--- src/rtl/spw_flow_pkg.sv ---
// Shared SpaceWire flow-control constants and state encodings.
// The receive-side FCT credit manager and the transmit-side FCT counter both import this package.
package spw_flow_pkg;

    localparam int FCT_CHUNK  = 8;
    localparam int MAX_CREDIT = 56;
    localparam int CREDIT_W   = 6;

    // Receive side: FCT request handshake towards the tx FSM.
    typedef enum logic [1:0] {
        RX_FCT_IDLE   = 2'd0,
        RX_FCT_REQ    = 2'd1,
        RX_FCT_SETTLE = 2'd2
    } rx_fct_state_e;

    // Transmit side: FCT send path as seen from the tx FSM.
    typedef enum logic [1:0] {
        TX_FCT_WAIT = 2'd0,
        TX_FCT_SEND = 2'd1,
        TX_FCT_DONE = 2'd2
    } tx_fct_state_e;

endpackage

--- src/rtl/rx_fct_credit.sv ---
// Receiver-side SpaceWire flow-control credit manager: tracks credit the far end holds,
// requests FCTs while the rx FIFO can absorb another chunk, flags credit underflow.
module rx_fct_credit
    import spw_flow_pkg::*;
#(
    parameter int FIFO_DEPTH = 64,
    parameter int MAX_CRED   = spw_flow_pkg::MAX_CREDIT,
    parameter int CHUNK      = spw_flow_pkg::FCT_CHUNK,
    localparam int FREE_W    = $clog2(FIFO_DEPTH + 1)
) (
    input  logic                pclk_rx,
    input  logic                reset_rx,
    input  logic                enable_rx,
    input  logic                gotnchar_rx,
    input  logic [FREE_W-1:0]   fifo_free,
    input  logic                fct_ack,
    output logic                fct_req,
    output logic [CREDIT_W-1:0] credit_out,
    output logic                credit_error
);

    // One extra bit so credit + chunk can never wrap during the space check.
    localparam int CMP_W = FREE_W + 1;

    rx_fct_state_e         state_q, state_d;
    logic [CREDIT_W-1:0]   credit_q, credit_d;
    logic                  error_q, error_d;

    logic                  elig;
    logic                  ack_ok;
    logic [CMP_W-1:0]      credit_ext;
    logic [CMP_W-1:0]      grant_sum;

    always_comb begin
        credit_ext = CMP_W'(credit_q);
        grant_sum  = credit_ext + CMP_W'(CHUNK);
        elig       = (credit_q <= CREDIT_W'(MAX_CRED - CHUNK))
                  && (grant_sum <= CMP_W'(fifo_free));
        ack_ok     = (state_q == RX_FCT_REQ) && fct_ack;
    end

    always_comb begin
        state_d = state_q;
        case (state_q)
            RX_FCT_IDLE:   if (elig) state_d = RX_FCT_REQ;
            // The request is never withdrawn once raised, whatever happens to elig.
            RX_FCT_REQ:    if (fct_ack) state_d = RX_FCT_SETTLE;
            RX_FCT_SETTLE: state_d = RX_FCT_IDLE;
            default:       state_d = RX_FCT_IDLE;
        endcase
        if (!enable_rx) state_d = RX_FCT_IDLE;
    end

    always_comb begin
        credit_d = credit_q;
        error_d  = error_q;
        case ({ack_ok, gotnchar_rx})
            2'b11:   credit_d = credit_q + CREDIT_W'(CHUNK - 1);
            2'b10:   credit_d = credit_q + CREDIT_W'(CHUNK);
            2'b01: begin
                // An N-char with nothing outstanding means the far end overran its grant.
                if (credit_q != '0) credit_d = credit_q - CREDIT_W'(1);
                else                error_d  = 1'b1;
            end
            default: credit_d = credit_q;
        endcase
        if (!enable_rx) begin
            credit_d = '0;
            error_d  = 1'b0;
        end
    end

    always_ff @(posedge pclk_rx or posedge reset_rx) begin
        if (reset_rx) begin
            state_q  <= RX_FCT_IDLE;
            credit_q <= '0;
            error_q  <= 1'b0;
        end else begin
            state_q  <= state_d;
            credit_q <= credit_d;
            error_q  <= error_d;
        end
    end

    assign fct_req      = (state_q == RX_FCT_REQ);
    assign credit_out   = credit_q;
    assign credit_error = error_q;

endmodule

--- config.mk ---
export PLATFORM = asap7
export DESIGN_NAME = rx_fct_credit
export DESIGN_NICKNAME = d
export VERILOG_FILES = /design/src/rtl/spw_flow_pkg.sv /design/src/rtl/rx_fct_credit.sv
export SDC_FILE = /design/constraint.sdc
export NUM_CORES = 1
export LEC_CHECK = 0
export BUFFER_PORTS_ARGS = -buffer_cell BUFx2_ASAP7_75t_R
export CAP_MARGIN = 15
export CELL_PAD_IN_SITES_DETAIL_PLACEMENT = 1
export CELL_PAD_IN_SITES_GLOBAL_PLACEMENT = 2
export CORE_UTILIZATION = 35
export CORNER = BC
export DETAILED_ROUTE_END_ITERATION = 10
export PLACE_DENSITY = 0.83
export SYNTH_ARGS = -nofsm -noshare
export SYNTH_HDL_FRONTEND = slang
export SYNTH_SLANG_ARGS = --single-unit
export TNS_END_PERCENT = 100
--- constraint.sdc ---
# times in ps, capacitances in fF
create_clock -name pclk_rx -period 224 [get_ports pclk_rx]
set_input_delay 11.2 -clock pclk_rx [delete_from_list [all_inputs] [get_ports pclk_rx]]
set_output_delay 11.2 -clock pclk_rx [all_outputs]
set_load 2 [all_outputs]
==> results of run 1 <==
-- synthesized netlist by cell type (2+ instances only) --
library cell	instances	area, um2
OA22x2	3	0.437
NAND2x1	3	0.262
AND2x2	4	0.350
NAND2x2	2	0.292
XNOR2x1	2	0.350
AO21x1	8	0.700
INVx2	2	0.117
OA211x2	4	0.467
INVx1	11	0.481
AND3x2	2	0.204
OR3x1	3	0.262
OR2x2	4	0.350
OA21x2	6	0.612
NOR2x1	2	0.175
AND4x1	2	0.204
MAJx2	3	0.394
DFFASRHQNx1	9	3.41
AND3x1	3	0.262
XNOR2x2	2	0.321
BUFx6f	4	0.583
-- state kept, by name (all words and copies together) (netlist names) --
name          flops
state_q           2
credit_error      1
credit_out        6
-- worst paths after layout --
kind,start,to,slack (ps),cells after the start
min in group pclk_rx,fct_ack,state_q[0]$_DFFE_PP0P_,5,3
min,reset_rx,state_q[0]$_DFFE_PP0P_,5,3
min reg2reg,credit_error$_DFFE_PP0P_,credit_error$_DFFE_PP0P_,51,2
max in group asynchronous,reset_rx,credit_out[4]$_DFFE_PP0P_,208,3
max reg2reg,state_q[1]$_DFFE_PP0P_,credit_out[4]$_DFFE_PP0P_,10,8
max,state_q[1]$_DFFE_PP0P_,credit_out[4]$_DFFE_PP0P_,10,8
-- layout make-up --
type	instances	area, um2
clock buffers	4	0.292
fillers	246	18.1
inverters	13	0.598
multi-input cells	63	7.36
flip-flops and latches	9	3.41
well taps	42	1.22
tie cells	9	0.394
repair buffers	26	1.98
-- power by group through the flow --
stage | combinational (mW) | sequential (mW) | clock (mW)
after floorplan | 0.282 | 0.0987 | 0
after global placement | 0.316 | 0.0985 | 0
after detailed placement | 0.318 | 0.0992 | 0
after CTS | 0.320 | 0.0979 | 0.0468
after global routing | 0.333 | 0.0997 | 0.0484
final | 0.318 | 0.0972 | 0.0456
-- metrics by stage --
stage	setup slack, ps	std cells	utilization	power (mW)
6_report	9.94	166	0.457	0.460
2_1_floorplan	9.59	100	-	0.381
3_3_place_gp	16.2	161	0.446	0.414
4_1_cts	9.89	166	0.457	0.465
3_5_place_dp	12.8	161	0.446	0.417
5_1_grt	3.28	166	0.457	0.481
-- worst min-delay path, delay by kind of cell --
family                 cells  cell delay (ps)
buffers and inverters      3               46
-- kinds of logic (layout without fill, tap and decap cells) --
kind of cell    count (synthesis)  count (layout)  share of synthesized area
flops                           9               9                      0.277
other cells                     1               9                    0.00355
fa+ha+maj                       4               4                     0.0485
simple gates                   26              26                      0.203
xor+xnor                        4               4                     0.0544
buf+inv                        19              43                      0.123
compound gates                 29              29                      0.291
-- layer usage --
| metal | up-vias | global-route usage |
|---|---|---|
| M4 | 11 | 0.0179 |
| M2 | 512 | 0.115 |
| M1 | 364 | - |
| M5 | 0 | 0.0129 |
| M6 | 0 | 0 |
| M7 | - | 0 |
| M3 | 26 | 0.125 |
==> impl_metrics.json, run 1 <==
{
  "ios": 20,
  "fin_crit_sh": 0.956,
  "arrival_ps": 229,
  "first_iter_violations": 15,
  "grt_setup_unrepaired": "no",
  "grt_max_degree": 13,
  "ys_seq_area_frac": 0.277,
  "coreArea_um2": 33.4,
  "tns_ps": 0,
  "slowest_stage": "DFFASRHQNx1",
  "cap_viol_max_count": 0,
  "synth_cell_types": 33,
  "dpl-instance-area_um2": 14.9,
  "cp_top_family": "simple AND/OR/NAND/NOR gates",
  "synth-main-ff-cell": "DFFASRHQNx1",
  "port_buffers": 19,
  "clock-sinks": 9,
  "irDropWorstVdd_v": 0.0109,
  "synth_area_um2": 12.3,
  "remaining_drc_errors": 0,
  "ant_nets": 0,
  "dieArea_um2": 63.0,
  "netlist_instances": 92,
  "max_stage_delay_ps": 51,
  "worstPathRequired_ps": 239,
  "diodes": 0,
  "grt_pass1_vias": 975,
  "cts_tree": "built",
  "p_leak_nw": 8.28,
  "finalInstanceArea_um2": 15.3,
  "dp_hpwl_um": 204,
  "max-slew-margin-rel": 0.800,
  "post-cts-setup-buffers": 0,
  "dr.pass1.iters": 2,
  "vias_per_cell": 5.50,
  "yosysWarnings": 1,
  "final_common_cell": "BUFx2",
  "powerDensity_mw_per_mm2": 30200,
  "crit_path_end_kind": "register",
  "cts_buffers": 3,
  "gp_congestion": 0.480,
  "rows": 21,
  "dr_wl_m4_um": 12,
  "syn_to_final_growth_pct": 23.8,
  "p_switching_uw": 193,
  "crit_chain": "INVx2 -> OR3x1 -> NAND2x2 -> FAx1 -> XNOR2x2 -> NAND2x1 -> AO31x2 -> AND3x2",
  "grt_pass1_wl_um": 445,
  "cts_hold_buf": 1,
  "initial_core_util": 0.370,
  "dr_total_vias": 913,
  "m2_length_um": 97,
  "fp.dieH_um": 7.94,
  "async_flop_share": 1.00,
  "period_minus_slack_ps": 214,
  "status": "completed",
  "drv_slew": 0,
  "wl_m3_um": 135,
  "hold_ws_ps": 4.57,
  "path_clk_slew_ps": 14,
  "drive_gt1_frac": 0.532,
  "syn_avg_cell_area_um2": 0.134,
  "skew_ps": 1.46,
  "cts_root_buf": "BUFx2",
  "pwr-share-seq": 0.211,
  "worst-path-max-fanout": 4,
  "maxUsedRoutingLayer": "M5",
  "worstMarginPinSlew_ps": 64.2,
  "setup_viol": 0,
  "worst-setup-path-type": "register to register",
  "gr-total-overflow": 0,
  "most-common-layout-cells": "BUFx2 (24), INVx1 (11), DFFASRHQNx1 (9), TIEHIx1 (9), AO21x1 (8)",
  "fin_nets": 138,
  "cts_buffer_depth": 2,
  "synth-seq-cells": 9,
  "die_w_um": 7.94,
  "hold_violations": 0,
  "cts_resized": 0,
  "routed_wl_um": 254,
  "cp-start-kind": "register",
  "worst-path-buf-inv": 1,
  "min-delay-path-class": "primary input to asynchronous set/reset pin",
  "htreeDepth": 1,
  "p_sw_frac": 0.420,
  "power.internal_uw": 267,
  "fmax_mhz": 4670,
  "wire_per_inst_um": 1.53,
  "clkPwrFrac": 0.099,
  "clock_latency_ps": 29,
  "pwr-share-comb": 0.690,
  "track_usage": 0.0561
}
(Power assumes the default switching activity.)
==> inputs of run 2 (changes only) <==
CELL_PAD_IN_SITES_DETAIL_PLACEMENT = default   (was 1)
CELL_PAD_IN_SITES_GLOBAL_PLACEMENT = default   (was 2)
CORE_UTILIZATION = 54   (was 35)
==> run 2 against run 1 <==
Compared with the run above:
- clock-buffer cell count unchanged
- register-to-register slack about the same
- maximum frequency up 0.53%
- worst hold slack better by 0.28 ps
- routed wire length down 14%
- core utilization up 23 points
- sequential share of layout area up 0.35 points
- via count up 1.9%
- clock skew up 0.29 ps
- combinational power about the same
==> impl_metrics.json, run 2 (same netlist as run 1, synthesis figures left out) <==
{
  "status": "completed",
  "post-cts-setup-buffers": 0,
  "initial_core_util": 0.566,
  "irDropWorstVdd_v": 0.0105,
  "ios": 20,
  "dr_total_vias": 930,
  "arrival_ps": 229,
  "total_power_uw": 458,
  "powerDensity_mw_per_mm2": 30500,
  "dp_hpwl_um": 183,
  "cts_buffers": 3,
  "most-common-layout-cells": "BUFx2 (24), INVx1 (11), DFFASRHQNx1 (9), TIEHIx1 (9), AO21x1 (8)",
  "cts_hold_buf": 1,
  "port_buffers": 19,
  "tns_ps": 0,
  "p_leak_nw": 8.28,
  "fmax_mhz": 4700,
  "remaining_drc_errors": 0,
  "routed_wl_um": 219,
  "vias_per_cell": 5.89,
  "dieArea_um2": 46.0,
  "wl_m3_um": 111,
  "place_ws_ps": 12.4,
  "place_inst": 153,
  "fin_cells": 158,
  "path_clk_slew_ps": 12,
  "coreArea_um2": 21.8,
  "fp.dieH_um": 6.78,
  "drv_slew": 0,
  "worstPathRequired_ps": 240,
  "clock-sinks": 9,
  "grt_pass1_vias": 893,
  "die_w_um": 6.78,
  "wire_per_inst_um": 1.39,
  "crit_chain": "INVx2 -> OR3x1 -> NAND2x2 -> FAx1 -> XNOR2x2 -> NAND2x1 -> AO31x2 -> AND3x2",
  "setup_ws_ps": 11.1,
  "rows": 17,
  "first_iter_violations": 11,
  "track_usage": 0.0668,
  "slowest_stage": "DFFASRHQNx1",
  "cts_root_buf": "BUFx2",
  "diodes": 0,
  "max-slew-margin-rel": 0.803,
  "largest_reg_flops": 6,
  "worstMarginPinSlew_ps": 63.1,
  "m2_length_um": 72,
  "setup_viol": 0,
  "cap_viol_max_count": 0,
  "clock_latency_ps": 28,
  "skew_ps": 1.75,
  "crit_path_end_kind": "register",
  "max_stage_delay_ps": 51,
  "grt_pass1_wl_um": 377,
  "drive_gt1_frac": 0.532,
  "cp-start-kind": "register",
  "cts_resized": 0,
  "syn_to_final_growth_pct": 21.9,
  "cts_tree": "built",
  "cts_buffer_depth": 2,
  "period_minus_slack_ps": 213,
  "dr.pass1.iters": 2,
  "grt_max_degree": 13,
  "gp_congestion": 0.461,
  "worst-path-max-fanout": 4,
  "dr_wl_m4_um": 25,
  "fin_nets": 138,
  "worst-setup-path-type": "register to register",
  "fin_crit_sh": 0.951,
  "min-delay-path-class": "primary input to register",
  "ant_nets": 0,
  "htreeDepth": 1,
  "final_common_cell": "BUFx2",
  "hold_violations": 0,
  "grt_setup_unrepaired": "no",
  "gr-total-overflow": 0
}
[run 2: routing by layer]
layer  vias up  global-route usage  part of all wire
M5           0              0.0236             0.041
M7           -                   0                 0
M2         481               0.141              0.33
M3          68               0.144              0.51
M6           0                   0                 0
M1         365                   -                 -
M4          16              0.0154              0.11
[run 2: layout make-up]
class,count,area (um2)
tie cells,9,0.394
inverters,13,0.598
flip-flops and latches,9,3.41
clock buffers,4,0.292
fillers,117,6.78
repair buffers,26,1.98
multi-input cells,63,7.36
well taps,34,0.991
[run 2: final timing paths]
check / depth (start not counted) / to / from / slack, ps
worst min register to register: 2 / credit_error$_DFFE_PP0P_ / credit_error$_DFFE_PP0P_ / 50
min in group asynchronous: 3 / state_q[0]$_DFFE_PP0P_ / reset_rx / 6
worst max register to register: 8 / credit_out[4]$_DFFE_PP0P_ / state_q[1]$_DFFE_PP0P_ / 11
worst max-delay path: 8 / credit_out[4]$_DFFE_PP0P_ / state_q[1]$_DFFE_PP0P_ / 11
max in group asynchronous: 3 / credit_out[3]$_DFFE_PP0P_ / reset_rx / 208
worst min-delay path: 2 / credit_out[4]$_DFFE_PP0P_ / enable_rx / 5
[run 2: power breakdown]
group	internal [mW]	switching [mW]	total [mW]	leakage (nW)
Combinational	0.169	0.148	0.317	7.15
Clock	0.0236	0.0198	0.0434	0.174
Sequential	0.0743	0.0229	0.0972	0.956
[run 2: critical path: cells and delay by family (launching register included)]
kind	cells	cell delay, ps
AOI/OAI and AO/OA	1	16
adders and majority gates	1	34
xor gates and xnor gates	1	31
and+or+nand+nor	4	59
buffers and inverters	1	8
DFF	1	51
[run 2: per-stage QoR]
stage	area, um2	utilization	hold slack [ps]
6_report	15.0	0.689	4.85
5_1_grt	15.0	0.689	3.87
4_1_cts	15.0	0.689	4.27
3_5_place_dp	14.7	0.672	22.6
3_3_place_gp	14.7	0.672	22.1
2_1_floorplan	12.7	-	8.34
==> inputs of run 3 (changes only) <==
GPL_TIMING_DRIVEN = 0   (was default)
==> run 3 against run 2 <==
Compared with the run above:
- clock power about the same
- combinational power up 4%
- total power up 3.7%
- worst hold slack worse by 0.96 ps
- routed wire length down 1.4%
==> impl_metrics.json, run 3 (same netlist as run 1, synthesis figures left out) <==
{
  "status": "completed",
  "dr.pass1.iters": 2,
  "htreeDepth": 1,
  "ios": 20,
  "syn_to_final_growth_pct": 26.0,
  "largest_reg_flops": 6,
  "wire_per_inst_um": 1.36,
  "die_w_um": 6.78,
  "cts_root_buf": "BUFx2",
  "powerDensity_mw_per_mm2": 30600,
  "grt_setup_unrepaired": "no",
  "hold_ws_ps": 3.89,
  "ant_nets": 0,
  "most-common-layout-cells": "BUFx2 (23), INVx1 (11), DFFASRHQNx1 (9), TIEHIx1 (9), AO21x1 (8)",
  "track_usage": 0.0632,
  "coreArea_um2": 21.8,
  "cts_buffer_depth": 2,
  "worst-setup-path-type": "register to register",
  "skew_ps": 1.50,
  "cts_tree": "built",
  "worstMarginPinSlew_ps": 57.7,
  "dp_hpwl_um": 176,
  "tns_ps": 0,
  "grt_max_degree": 11,
  "period_minus_slack_ps": 218,
  "initial_core_util": 0.566,
  "drv_slew": 0,
  "hold_violations": 0,
  "max-slew-margin-rel": 0.820,
  "min-delay-path-class": "primary input to register",
  "worst-path-max-fanout": 7,
  "diodes": 0,
  "gr-total-overflow": 0,
  "rows": 17,
  "vias_per_cell": 5.87,
  "cap_viol_max_count": 0,
  "grt_pass1_wl_um": 361,
  "cts_buffers": 3,
  "fin_nets": 139,
  "crit_path_end_kind": "register",
  "dieArea_um2": 46.0,
  "fp.dieH_um": 6.78,
  "p_leak_nw": 8.94,
  "fin_crit_sh": 0.972,
  "port_buffers": 17,
  "clock_latency_ps": 28,
  "setup_viol": 0,
  "worstPathRequired_ps": 238,
  "irDropWorstVdd_v": 0.0113,
  "final_common_cell": "BUFx2",
  "path_clk_slew_ps": 12,
  "routed_wl_um": 216,
  "cts_resized": 0,
  "first_iter_violations": 13,
  "fmax_mhz": 4590,
  "clock-sinks": 9,
  "dr_total_vias": 933,
  "gp_congestion": 0.474,
  "drive_gt1_frac": 0.536,
  "remaining_drc_errors": 0,
  "cp-start-kind": "register",
  "arrival_ps": 232,
  "grt_pass1_vias": 891
}
## run 3: changes by cell type in the layout (fill, tap and decap cells not counted)
cell	change
BUFx12f	+1
BUFx6f	+4
BUFx2	-1
BUFx3	-3
## run 3: worst max-delay path, cell delays in order (launching register included)
cell and delay, ps:
DFFASRHQNx1 56, AND3x1 21, BUFx6f 16, FAx1 31, XNOR2x2 33, NAND2x1 9
AO31x2 17, AND3x2 20
## run 3: repair_timing
action / CTS / global route
pin swaps: 1 / 3
endpoints found under the setup margin: 1 / 1
hold endpoints to repair: 9 / 0
hold buffers: 1 / 0
setup buffers: 0 / 3
## run 3: where the power goes
group          switching [mW]  leakage [nW]  internal, mW
Combinational           0.148          7.81         0.183
Clock                  0.0197         0.174        0.0236
Sequential             0.0269         0.956        0.0744
Total                   0.194          8.94         0.281
## run 3: per-layer routing
layer	vias to the layer above	wire length (um)	GRT usage
M1	367	-	-
M7	-	0	0
M3	66	105	0.127
M2	484	68	0.135
M6	0	0	0
M4	16	26	0.0144
M5	0	17	0.0335
## run 3: cell type report
class / instances / area (um2)
Multi-Input combinational cell: 63 / 7.36
Fill cell: 115 / 6.27
Sequential cell: 9 / 3.41
Timing Repair Buffer: 21 / 1.57
Tap cell: 34 / 0.991
Buffer: 6 / 0.919
Inverter: 13 / 0.598
Tie cell: 9 / 0.394
Clock buffer: 4 / 0.292
## run 3: per-stage QoR
stage          worst slack, ps  instance area [um2]  std cells   util  total power, mW
2_1_floorplan             9.59                 12.7        100      -            0.381
3_3_place_gp              2.52                 14.9        151  0.684            0.422
3_5_place_dp              1.37                 14.9        151  0.684            0.427
4_1_cts                   1.90                 15.3        156  0.701            0.472
5_1_grt                   1.25                 15.5        159  0.713            0.491
6_report                  6.19                 15.5        159  0.713            0.475
## run 3: worst paths after layout
| check | to | slack, ps | start | depth (start not counted) |
|---|---|---|---|---|
| setup reg to reg | credit_out[4]$_DFFE_PP0P_ | 6 | credit_out[1]$_DFFE_PP0P_ | 7 |
| min in group asynchronous | state_q[0]$_DFFE_PP0P_ | 5 | reset_rx | 3 |
| max in group asynchronous | credit_out[3]$_DFFE_PP0P_ | 208 | reset_rx | 3 |
| hold reg to reg | credit_error$_DFFE_PP0P_ | 51 | credit_error$_DFFE_PP0P_ | 2 |
| setup / recovery | credit_out[4]$_DFFE_PP0P_ | 6 | credit_out[1]$_DFFE_PP0P_ | 7 |
| hold / removal | credit_out[0]$_DFFE_PP0P_ | 4 | gotnchar_rx | 3 |
